[src/rtl/serial_tx_framer.sv]
// serial_tx_framer: multi-lane transmit framer feeding SER_WIDTH:1 serializers.
// Emits train / idle / sync / payload / check words, one word per lane per clk.

// Per-lane bit-order stage: passes the word through, or bit-reverses it so
// that the lane MSB leaves the serializer first.
module serial_tx_framer_lane #(
  parameter int SER_WIDTH = 8,
  parameter bit LSB_FIRST = 1'b1
) (
  input  logic [SER_WIDTH-1:0] din,
  output logic [SER_WIDTH-1:0] dout
);
  if (LSB_FIRST) begin : g_pass
    assign dout = din;
  end else begin : g_rev
    for (genvar b = 0; b < SER_WIDTH; b++) begin : g_bit
      assign dout[b] = din[SER_WIDTH-1-b];
    end
  end
endmodule

module serial_tx_framer #(
  parameter int                   NUM_LANES     = 1,
  parameter int                   SER_WIDTH     = 8,
  parameter int                   FRAME_LEN     = 16,
  parameter logic [SER_WIDTH-1:0] TRAIN_PATTERN = 8'h0F,
  parameter logic [SER_WIDTH-1:0] SYNC_WORD     = 8'hBC,
  parameter logic [SER_WIDTH-1:0] IDLE_WORD     = 8'h3C,
  parameter bit                   LSB_FIRST     = 1'b1
) (
  input  logic                           clk,
  input  logic                           reset_n,
  input  logic                           train,
  input  logic [NUM_LANES*SER_WIDTH-1:0] in_data,
  input  logic                           in_valid,
  output logic                           in_ready,
  output logic [NUM_LANES*SER_WIDTH-1:0] ser_data,
  output logic                           frame_start,
  output logic                           frame_abort,
  output logic [15:0]                    underrun_count
);
  localparam int CW = (FRAME_LEN > 1) ? $clog2(FRAME_LEN) : 1;
  localparam logic [CW-1:0] LAST_BEAT = CW'(FRAME_LEN - 1);

  typedef logic [NUM_LANES-1:0][SER_WIDTH-1:0] lanes_t;

  typedef struct packed {
    lanes_t data;
    logic   start;
    logic   abort;
  } out_t;

  typedef enum logic [2:0] {S_TRAIN, S_IDLE, S_SYNC, S_PAYLOAD, S_CHECK} state_t;

  state_t        state_q, state_d;
  lanes_t        in_lanes, word_sel, word_ord, checksum_q;
  logic [CW-1:0] beat_cnt_q;
  out_t          out_q, out_d;
  logic          accept, underrun, start_d, abort_d, ck_clr;

  assign in_lanes = in_data;
  // Ready depends only on state and train so the source never sees a loop.
  assign in_ready = (state_q == S_PAYLOAD) && !train;
  assign accept   = in_ready && in_valid;
  assign ck_clr   = (state_q == S_SYNC);

  // Per-lane bit-order stage applied to every word type.
  for (genvar k = 0; k < NUM_LANES; k++) begin : g_lane
    serial_tx_framer_lane #(.SER_WIDTH(SER_WIDTH), .LSB_FIRST(LSB_FIRST)) u_lane (
      .din  (word_sel[k]),
      .dout (word_ord[k])
    );
  end

  // Next state and next output word; train overrides everything.
  always_comb begin
    state_d  = state_q;
    word_sel = {NUM_LANES{IDLE_WORD}};
    start_d  = 1'b0;
    abort_d  = 1'b0;
    underrun = 1'b0;
    if (train) begin
      state_d  = S_TRAIN;
      word_sel = {NUM_LANES{TRAIN_PATTERN}};
      abort_d  = (state_q == S_SYNC) || (state_q == S_PAYLOAD) || (state_q == S_CHECK);
    end else begin
      case (state_q)
        S_TRAIN: begin
          word_sel = {NUM_LANES{TRAIN_PATTERN}};
          state_d  = S_IDLE;
        end
        S_IDLE: begin
          if (in_valid) state_d = S_SYNC;
        end
        S_SYNC: begin
          word_sel = {NUM_LANES{SYNC_WORD}};
          start_d  = 1'b1;
          state_d  = S_PAYLOAD;
        end
        S_PAYLOAD: begin
          if (in_valid) begin
            word_sel = in_lanes;
            if (beat_cnt_q == LAST_BEAT) state_d = S_CHECK;
          end else begin
            underrun = 1'b1;
          end
        end
        S_CHECK: begin
          word_sel = checksum_q;
          state_d  = in_valid ? S_SYNC : S_IDLE;
        end
        default: state_d = S_TRAIN;
      endcase
    end
  end

  assign out_d = '{data: word_ord, start: start_d, abort: abort_d};

  // State, frame accumulators, output register and underrun counter.
  always_ff @(posedge clk or negedge reset_n) begin
    if (!reset_n) begin
      state_q        <= S_TRAIN;
      checksum_q     <= '0;
      beat_cnt_q     <= '0;
      out_q          <= '0;
      underrun_count <= '0;
    end else begin
      state_q <= state_d;
      out_q   <= out_d;
      if (ck_clr) begin
        checksum_q <= '0;
        beat_cnt_q <= '0;
      end else if (accept) begin
        checksum_q <= checksum_q ^ in_lanes;
        beat_cnt_q <= beat_cnt_q + 1'b1;
      end
      if (underrun && (underrun_count != 16'hFFFF))
        underrun_count <= underrun_count + 16'd1;
    end
  end

  assign ser_data    = out_q.data;
  assign frame_start = out_q.start;
  assign frame_abort = out_q.abort;
endmodule
[config.mk]
export PLATFORM = ihp-sg13g2
export DESIGN_NAME = serial_tx_framer
export DESIGN_NICKNAME = d
export VERILOG_FILES = /design/src/rtl/serial_tx_framer.sv
export SDC_FILE = /design/constraint.sdc
export NUM_CORES = 1
export LEC_CHECK = 0
export BUFFER_PORTS_ARGS = -buffer_cell sg13g2_buf_2
export CAP_MARGIN = 20
export CORE_ASPECT_RATIO = 0.5
export CORE_MARGIN = 17
export CORE_UTILIZATION = 44
export CTS_CLUSTER_SIZE = 5
export DETAILED_ROUTE_END_ITERATION = 16
export PLACE_DENSITY = 0.65
export SLEW_MARGIN = 20
export SYNTH_ARGS = -nofsm -noshare
export SYNTH_HDL_FRONTEND = slang
export SYNTH_SLANG_ARGS = --single-unit
export TNS_END_PERCENT = 50
[constraint.sdc]
create_clock -name clk -period 2.1 [get_ports clk]
set_input_delay 0.21 -clock clk [delete_from_list [all_inputs] [get_ports clk]]
set_output_delay 0.21 -clock clk [all_outputs]
set_load 0.01 [all_outputs]
==> results of run 1 <==
==> through the flow <==
step                worst slack (ns)  hold WS, ns  instance area (sq um)  instances
global route                   0.688        0.153                   4210        271
detailed placement             0.786        0.295                   4040        255
CTS                            0.785        0.156                   4210        271
floorplan                       1.05        0.280                   3680        211
global placement               0.847        0.293                   4040        255
finish                         0.769        0.172                   4210        271
==> registers in the layout (all words and copies together), names as in the netlist <==
signal          cells
underrun_count     16
ser_data            8
frame_abort         1
state_q             3
frame_start         1
checksum_q          8
beat_cnt_q          4
==> critical path, stage by stage (launching register included) <==
cell and delay, ns:
dfrbpq_1 0.26, nand3b_1 0.14, buf_1 0.19, or3_1 0.22
buf_1 0.18, o21ai_1 0.14, a21oi_1 0.08
==> report_power, final <==
part	total [uW]	internal (uW)	switching, uW
registers	1150	1110	36.7
clock network	352	167	185
logic	135	59.0	76.0
total	1640	1340	297
==> per-layer routing <==
| layer | up-vias | GRT usage (%) | wire length, microns |
|---|---|---|---|
| Metal1 | 892 | - | - |
| Metal2 | 803 | 16.5 | 3750 |
| Metal3 | 43 | 9.69 | 2960 |
| Metal4 | 0 | 0 | 202 |
| Metal5 | - | 0 | 0 |
==> kinds of logic after synthesis <==
family                 count (synthesis)
XOR/XNOR                               4
multiplexers                           5
flip-flops                            41
buffers and inverters                 27
AO/OA/AOI/OAI                         51
AND/OR/NAND/NOR                       83
==> final timing paths <==
check / from / end / slack [ns]
worst max-delay path: state_q[0] / checksum_q[1] / 0.77
worst min-delay path: in_data[3] / checksum_q[3] / 0.17
worst max register to register: state_q[0] / checksum_q[1] / 0.77
worst min register to register: checksum_q[2] / checksum_q[2] / 0.31
max in group asynchronous: reset_n / underrun_count[4] / 1.32
min in group asynchronous: reset_n / ser_data[5] / 0.23
==> cell type report <==
cell class	count	share of cell area, %
multi-input cells	143	35.2
inverters	19	2.46
clock inverters	7	0.905
clock buffers	9	3.10
flip-flops and latches	41	47.7
repair buffers	52	10.6
==> cells in the mapped netlist <==
library cell / n
nor4_1: 2
inv_1: 19
a21o_1: 1
mux2_1: 5
nand3_1: 8
nand2_1: 15
and2_1: 10
a22oi_1: 5
o21ai_1: 18
buf_1: 3
nand2b_1: 4
nor3_2: 2
buf_4: 1
xnor2_1: 4
and4_1: 2
a221oi_1: 4
dfrbpq_1: 41
and3_1: 4
nor4_2: 1
nand3b_1: 12
nand4_1: 7
a21oi_1: 23
or3_1: 3
nor3_1: 3
buf_2: 3
nor2_2: 1
nor2_1: 7
or2_1: 2
buf_8: 1
==> impl_metrics.env, run 1 <==
export IMPL_ir_drop_mv=3.38
export IMPL_num_io_pins=39
export IMPL_synthTopCellsByArea="dfrbpq_1 (55%), a21oi_1 (5.7%), o21ai_1 (4.4%)"
export IMPL_grt_overflow=0
export IMPL_crit_type="flop to flop"
export IMPL_drt_wirelength_per_cell_microns=25.5
export IMPL_fin_skew_ns=0.00469
export IMPL_seq_area_sq_mm=0.00201
export IMPL_rsz0062_at_grt="no"
export IMPL_grt_pass1_vias=1728
export IMPL_final_layout_size_suffix_gt1_share_pct=18.8
export IMPL_die_area_sq_mm=0.0161
export IMPL_reg2regPathDepth=6
export IMPL_grt_max_degree=9
export IMPL_grt_pass1_wl_mm=11.2
export IMPL_synth_xor_area_share_pct=1.58
export IMPL_ys_ff_latch=41
export IMPL_cts_buffers=9
export IMPL_antenna_found_initial=0
export IMPL_viasPerCell=6.41
export IMPL_fin_nets=278
export IMPL_path_clk_slew_ns=0.04
export IMPL_die_h_microns=98.7
export IMPL_fp_coreArea_sq_mm=0.00778
export IMPL_cts_buffer_depth=2
export IMPL_p_per_area_mw_per_mm2=389
export IMPL_postCtsSetupBuffers=0
export IMPL_htreeDepth=3
export IMPL_synth_area_sq_mm=0.00368
export IMPL_maxCapViolCount=0
export IMPL_synth_yosys_seq_area_share_pct=54.5
export IMPL_rows=16
export IMPL_hold_depth=3
export IMPL_leakage_uw=0.241
export IMPL_ant_nets=0
export IMPL_wl_mm=6.90
export IMPL_fmax_mhz=751
export IMPL_synth_compound_area_share_pct=13.5
export IMPL_area_delta_synth_final_pct=14.3
export IMPL_muxShareOfSynthArea_pct=2.46
export IMPL_clk_latency_ns=0.23
export IMPL_netlist_instances=211
export IMPL_synth_comb_area_leader="simple AND/OR/NAND/NOR gates"
export IMPL_power_uw=1640
export IMPL_setup_viol=0
export IMPL_end_kind="flop"
export IMPL_fin_util_pct=54.1
export IMPL_min_period_over_period_pct=63.4
export IMPL_syn_avg_cell_area_sq_um=17.5
export IMPL_synthDominantCellAreaShare_pct=54.5
export IMPL_start_util_pct=47.3
export IMPL_antenna_cells=0
export IMPL_via_count=1738
export IMPL_cts_root_buf="buf_4"
export IMPL_cts_tree="built"
export IMPL_tapCellCount=0
export IMPL_hp_class="input port to flop"
export IMPL_gp_congestion=0.476
export IMPL_layout_common_cells="dfrbpq_1 (41), buf_2 (38), inv_1 (26)"
export IMPL_post_cts_resized=0
export IMPL_layout_commonest_cell="dfrbpq_1"
export IMPL_die_w_microns=163
export IMPL_cp_required_ns=2.21
export IMPL_finalHoldViolations=0
export IMPL_yosysTopAreaCell="dfrbpq_1"
export IMPL_synth_net_count=223
export IMPL_drv_slew=0
export IMPL_cts_sinks=41
export IMPL_crit_arrival_ns=1.44
export IMPL_worstMarginPinSlew_ns=0.308
export IMPL_yosys_area_share_simple_pct=22.8
export IMPL_nFillCells=440
export IMPL_relSlewSlack_pct=87.7
export IMPL_cts_hold_buf=0
export IMPL_crit_fanout=8
export IMPL_yosys_warnings=1
export IMPL_fin_crit_ns=1.33
export IMPL_first_pass_iters=4
export IMPL_first_iter_violations=65
export IMPL_hpwl_mm=5.13
export IMPL_status="finished clean"
export IMPL_post_route_drc_count=0
export IMPL_globalRouteTotalUtil_pct=6.31
export IMPL_multi_input_area_sq_mm=0.00148
export IMPL_start_kind="flop"
export IMPL_fin_setup_tns_ns=0
export IMPL_port_buffers=38
export IMPL_drv_fanout=0
export IMPL_ys_types=29
Power figures use the tool's default switching activity.
==> run 2, diff against run 1 <==
--- a/config.mk
+++ b/config.mk
@@ -5,6 +5,7 @@
 export SDC_FILE = /design/constraint.sdc
 export NUM_CORES = 1
 export LEC_CHECK = 0
+export ABC_AREA = 1
 export BUFFER_PORTS_ARGS = -buffer_cell sg13g2_buf_2
 export CAP_MARGIN = 20
 export CORE_ASPECT_RATIO = 0.5
==> constraint.sdc (replaced) <==
create_clock -name clk -period 1.3 [get_ports clk]
set_input_delay 0.13 -clock clk [delete_from_list [all_inputs] [get_ports clk]]
set_output_delay 0.13 -clock clk [all_outputs]
set_load 0.01 [all_outputs]
==> run 2 against run 1 <==
  * The run now ends with negative setup slack unresolved
  * Via count rose by 10%
  * Clock skew fell by 0.0023 ns
  * Routed wire length rose by 3.8%
  * Critical endpoint is now underrun_count[6]
==> impl_metrics.env, run 2 <==
export IMPL_nFillCells=452
export IMPL_antenna_found_initial=0
export IMPL_synthTopCellsByArea="dfrbpq_1 (54%), nand3_1 (8.5%), nor2_1 (4.9%)"
export IMPL_htreeDepth=3
export IMPL_yosys_warnings=1
export IMPL_cts_root_buf="buf_4"
export IMPL_yosysMostFrequentCell="dfrbpq_1"
export IMPL_synth_area_sq_mm=0.00372
export IMPL_crit_arrival_ns=1.61
export IMPL_drv_fanout=0
export IMPL_p_per_area_mw_per_mm2=725
export IMPL_die_w_microns=164
export IMPL_area_delta_synth_final_pct=23.6
export IMPL_layout_common_cells="buf_2 (45), buf_1 (45), dfrbpq_1 (38)"
export IMPL_maxCapViolCount=0
export IMPL_path_clk_slew_ns=0.04
export IMPL_ys_top_cells_by_count="dfrbpq_1 (41), nand3_1 (35), inv_1 (30)"
export IMPL_start_util_pct=47.5
export IMPL_cts_buffers=9
export IMPL_grt_overflow=0
export IMPL_slowest_stage="dfrbpq_2"
export IMPL_power_uw=3340
export IMPL_rsz0062_at_grt="yes"
export IMPL_syn_avg_cell_area_sq_um=15.7
export IMPL_post_route_drc_count=0
export IMPL_ys_types=21
export IMPL_synth_yosys_seq_area_share_pct=53.9
export IMPL_fin_skew_ns=0.00237
export IMPL_die_h_microns=99.1
export IMPL_crit_type="flop to flop"
export IMPL_yosysTopAreaCell="dfrbpq_1"
export IMPL_cts_buffer_depth=2
export IMPL_cp_top_family="simple AND/OR/NAND/NOR gates"
export IMPL_status="finished with violations"
export IMPL_whs_ns=0.0747
export IMPL_grt_pass1_wl_mm=11.9
export IMPL_via_count=1920
export IMPL_first_pass_iters=4
export IMPL_drt_wirelength_per_cell_microns=21.2
export IMPL_wl_mm=7.16
export IMPL_drv_slew=0
export IMPL_die_area_sq_mm=0.0163
export IMPL_cts_tree="built"
export IMPL_hpwl_mm=5.56
export IMPL_grt_max_degree=9
export IMPL_finalHoldViolations=0
export IMPL_cp_common_cell="nor3_2"
export IMPL_max_stage_delay_ns=0.19
export IMPL_fin_nets=345
export IMPL_fp_coreArea_sq_mm=0.00784
export IMPL_grt_pass1_vias=2040
export IMPL_violations="negative setup slack"
export IMPL_antenna_cells=0
export IMPL_leakage_uw=0.221
export IMPL_ys_ff_latch=41
export IMPL_largest_reg_flops=16
export IMPL_final_layout_size_suffix_gt1_share_pct=20.7
export IMPL_regMostFlops="underrun_count"
export IMPL_synth_net_count=249
export IMPL_ant_nets=0
export IMPL_crit_fanout=5
export IMPL_setup_viol=16
export IMPL_tapCellCount=0
export IMPL_rows=16
export IMPL_first_iter_violations=93
export IMPL_ir_drop_mv=5.34
export IMPL_cp_required_ns=1.41
export IMPL_relSlewSlack_pct=91.2
export IMPL_worstMarginPinSlew_ns=0.220
export IMPL_port_buffers=38
export IMPL_gp_congestion=0.477
export IMPL_synthDominantCellAreaShare_pct=53.9
export IMPL_start_kind="flop"
export IMPL_dp_slack_ns=-0.160
export IMPL_globalRouteTotalUtil_pct=6.50
export IMPL_cts_sinks=41
export IMPL_fmax_mhz=664
export IMPL_ys_flop_type="dfrbpq_1"
export IMPL_viasPerCell=5.68
export IMPL_clk_latency_ns=0.22
export IMPL_min_period_over_period_pct=116
export IMPL_netlist_instances=237
export IMPL_fin_crit_ns=1.51
export IMPL_num_io_pins=39
export IMPL_crit_chain="nand2_2 > nor3_2 > nand4_1 > buf_2 > nor3_2 > nand4_1 > nor3_2 > nand3_1 > buf_2 > nand3_1 > nand2_1"
export IMPL_worst_slack_ns=-0.207
export IMPL_hp_class="input port to flop"
export IMPL_end_kind="flop"
export IMPL_critPathBufInv=2
## run 2: changes by cell type in the layout (fill, tap and decap cells not counted), moves of 7 or more
| cell | before | now |
|---|---|---|
| and2_1 | 10 | 0 |
| nand3b_1 | 12 | 0 |
| nor3_1 | 3 | 15 |
| buf_1 | 14 | 45 |
| inv_1 | 26 | 35 |
| nand3_1 | 8 | 35 |
| nor2_1 | 7 | 22 |
| buf_2 | 38 | 45 |
## run 2: worst paths after layout
check	from	endpoint	slack, ns	cells after the start
worst max-delay path	underrun_count[1]	underrun_count[6]	-0.21	11
worst max register to register	underrun_count[1]	underrun_count[6]	-0.21	11
max in group asynchronous	reset_n	state_q[1]	0.86	2
worst min-delay path	in_valid	state_q[0]	0.07	2
worst min register to register	checksum_q[5]	checksum_q[5]	0.31	2
min in group asynchronous	reset_n	checksum_q[0]	0.28	2
## run 2: cells by family (layout without fill, tap and decap cells)
logic type | count (synthesis) | in the layout | share of synthesized area [%]
AOI/OAI and AO/OA | 36 | 36 | 8.96
xor gates and xnor gates | 8 | 8 | 3.12
buffers and inverters | 37 | 138 | 6.58
DFF | 41 | 41 | 53.9
and+or+nand+nor | 115 | 115 | 27.4
## run 2: layout make-up
cell class                 instances  area [sq um]  share of cell area [%]
clock buffer                       9           131                    2.84
clock inverter                     7          38.1                   0.827
inverter                          30           167                    3.62
multi-input combinational        159          1480                    32.2
sequential                        41          2010                    43.7
timing repair buffer              92           773                    16.8
## run 2: timing repair
action	CTS	global route
endpoints found under the hold margin	0	0
gates resized for setup	3	4
setup endpoints to repair	19	26
hold buffers	0	0
pin swaps	13	3
setup buffers	2	5
## run 2: worst register-to-register path, stage by stage, from the launching register on
cell and delay [ns]:
dfrbpq_2 0.19, nand2_2 0.06, nor3_2 0.09, nand4_1 0.12, buf_2 0.11, nor3_2 0.13
nand4_1 0.18, nor3_2 0.11, nand3_1 0.16, buf_2 0.14, nand3_1 0.05, nand2_1 0.07
## run 2: where the power goes
group          switching [uW]  internal (uW)
Combinational             334            236
Sequential                103           2100
Clock                     292            270
## run 2: stage by stage
stage               setup TNS, ns  instances  util [%]  area, sq um
floorplan                   -4.01        237         -         3730
global placement            -1.23        315      55.6         4360
detailed placement          -2.25        315      55.6         4360
CTS                         -2.10        333      58.1         4550
global route                -5.03        338      58.8         4600
finish                      -2.66        338      58.8         4600
## run 2: metal layers
layer / routed length [microns] / vias to the layer above / global-route usage [%]
Metal1: - / 1024 / -
Metal2: 3870 / 836 / 16.5
Metal3: 2990 / 57 / 10.0
Metal4: 294 / 3 / 0.322
Metal5: 7 / - / 0
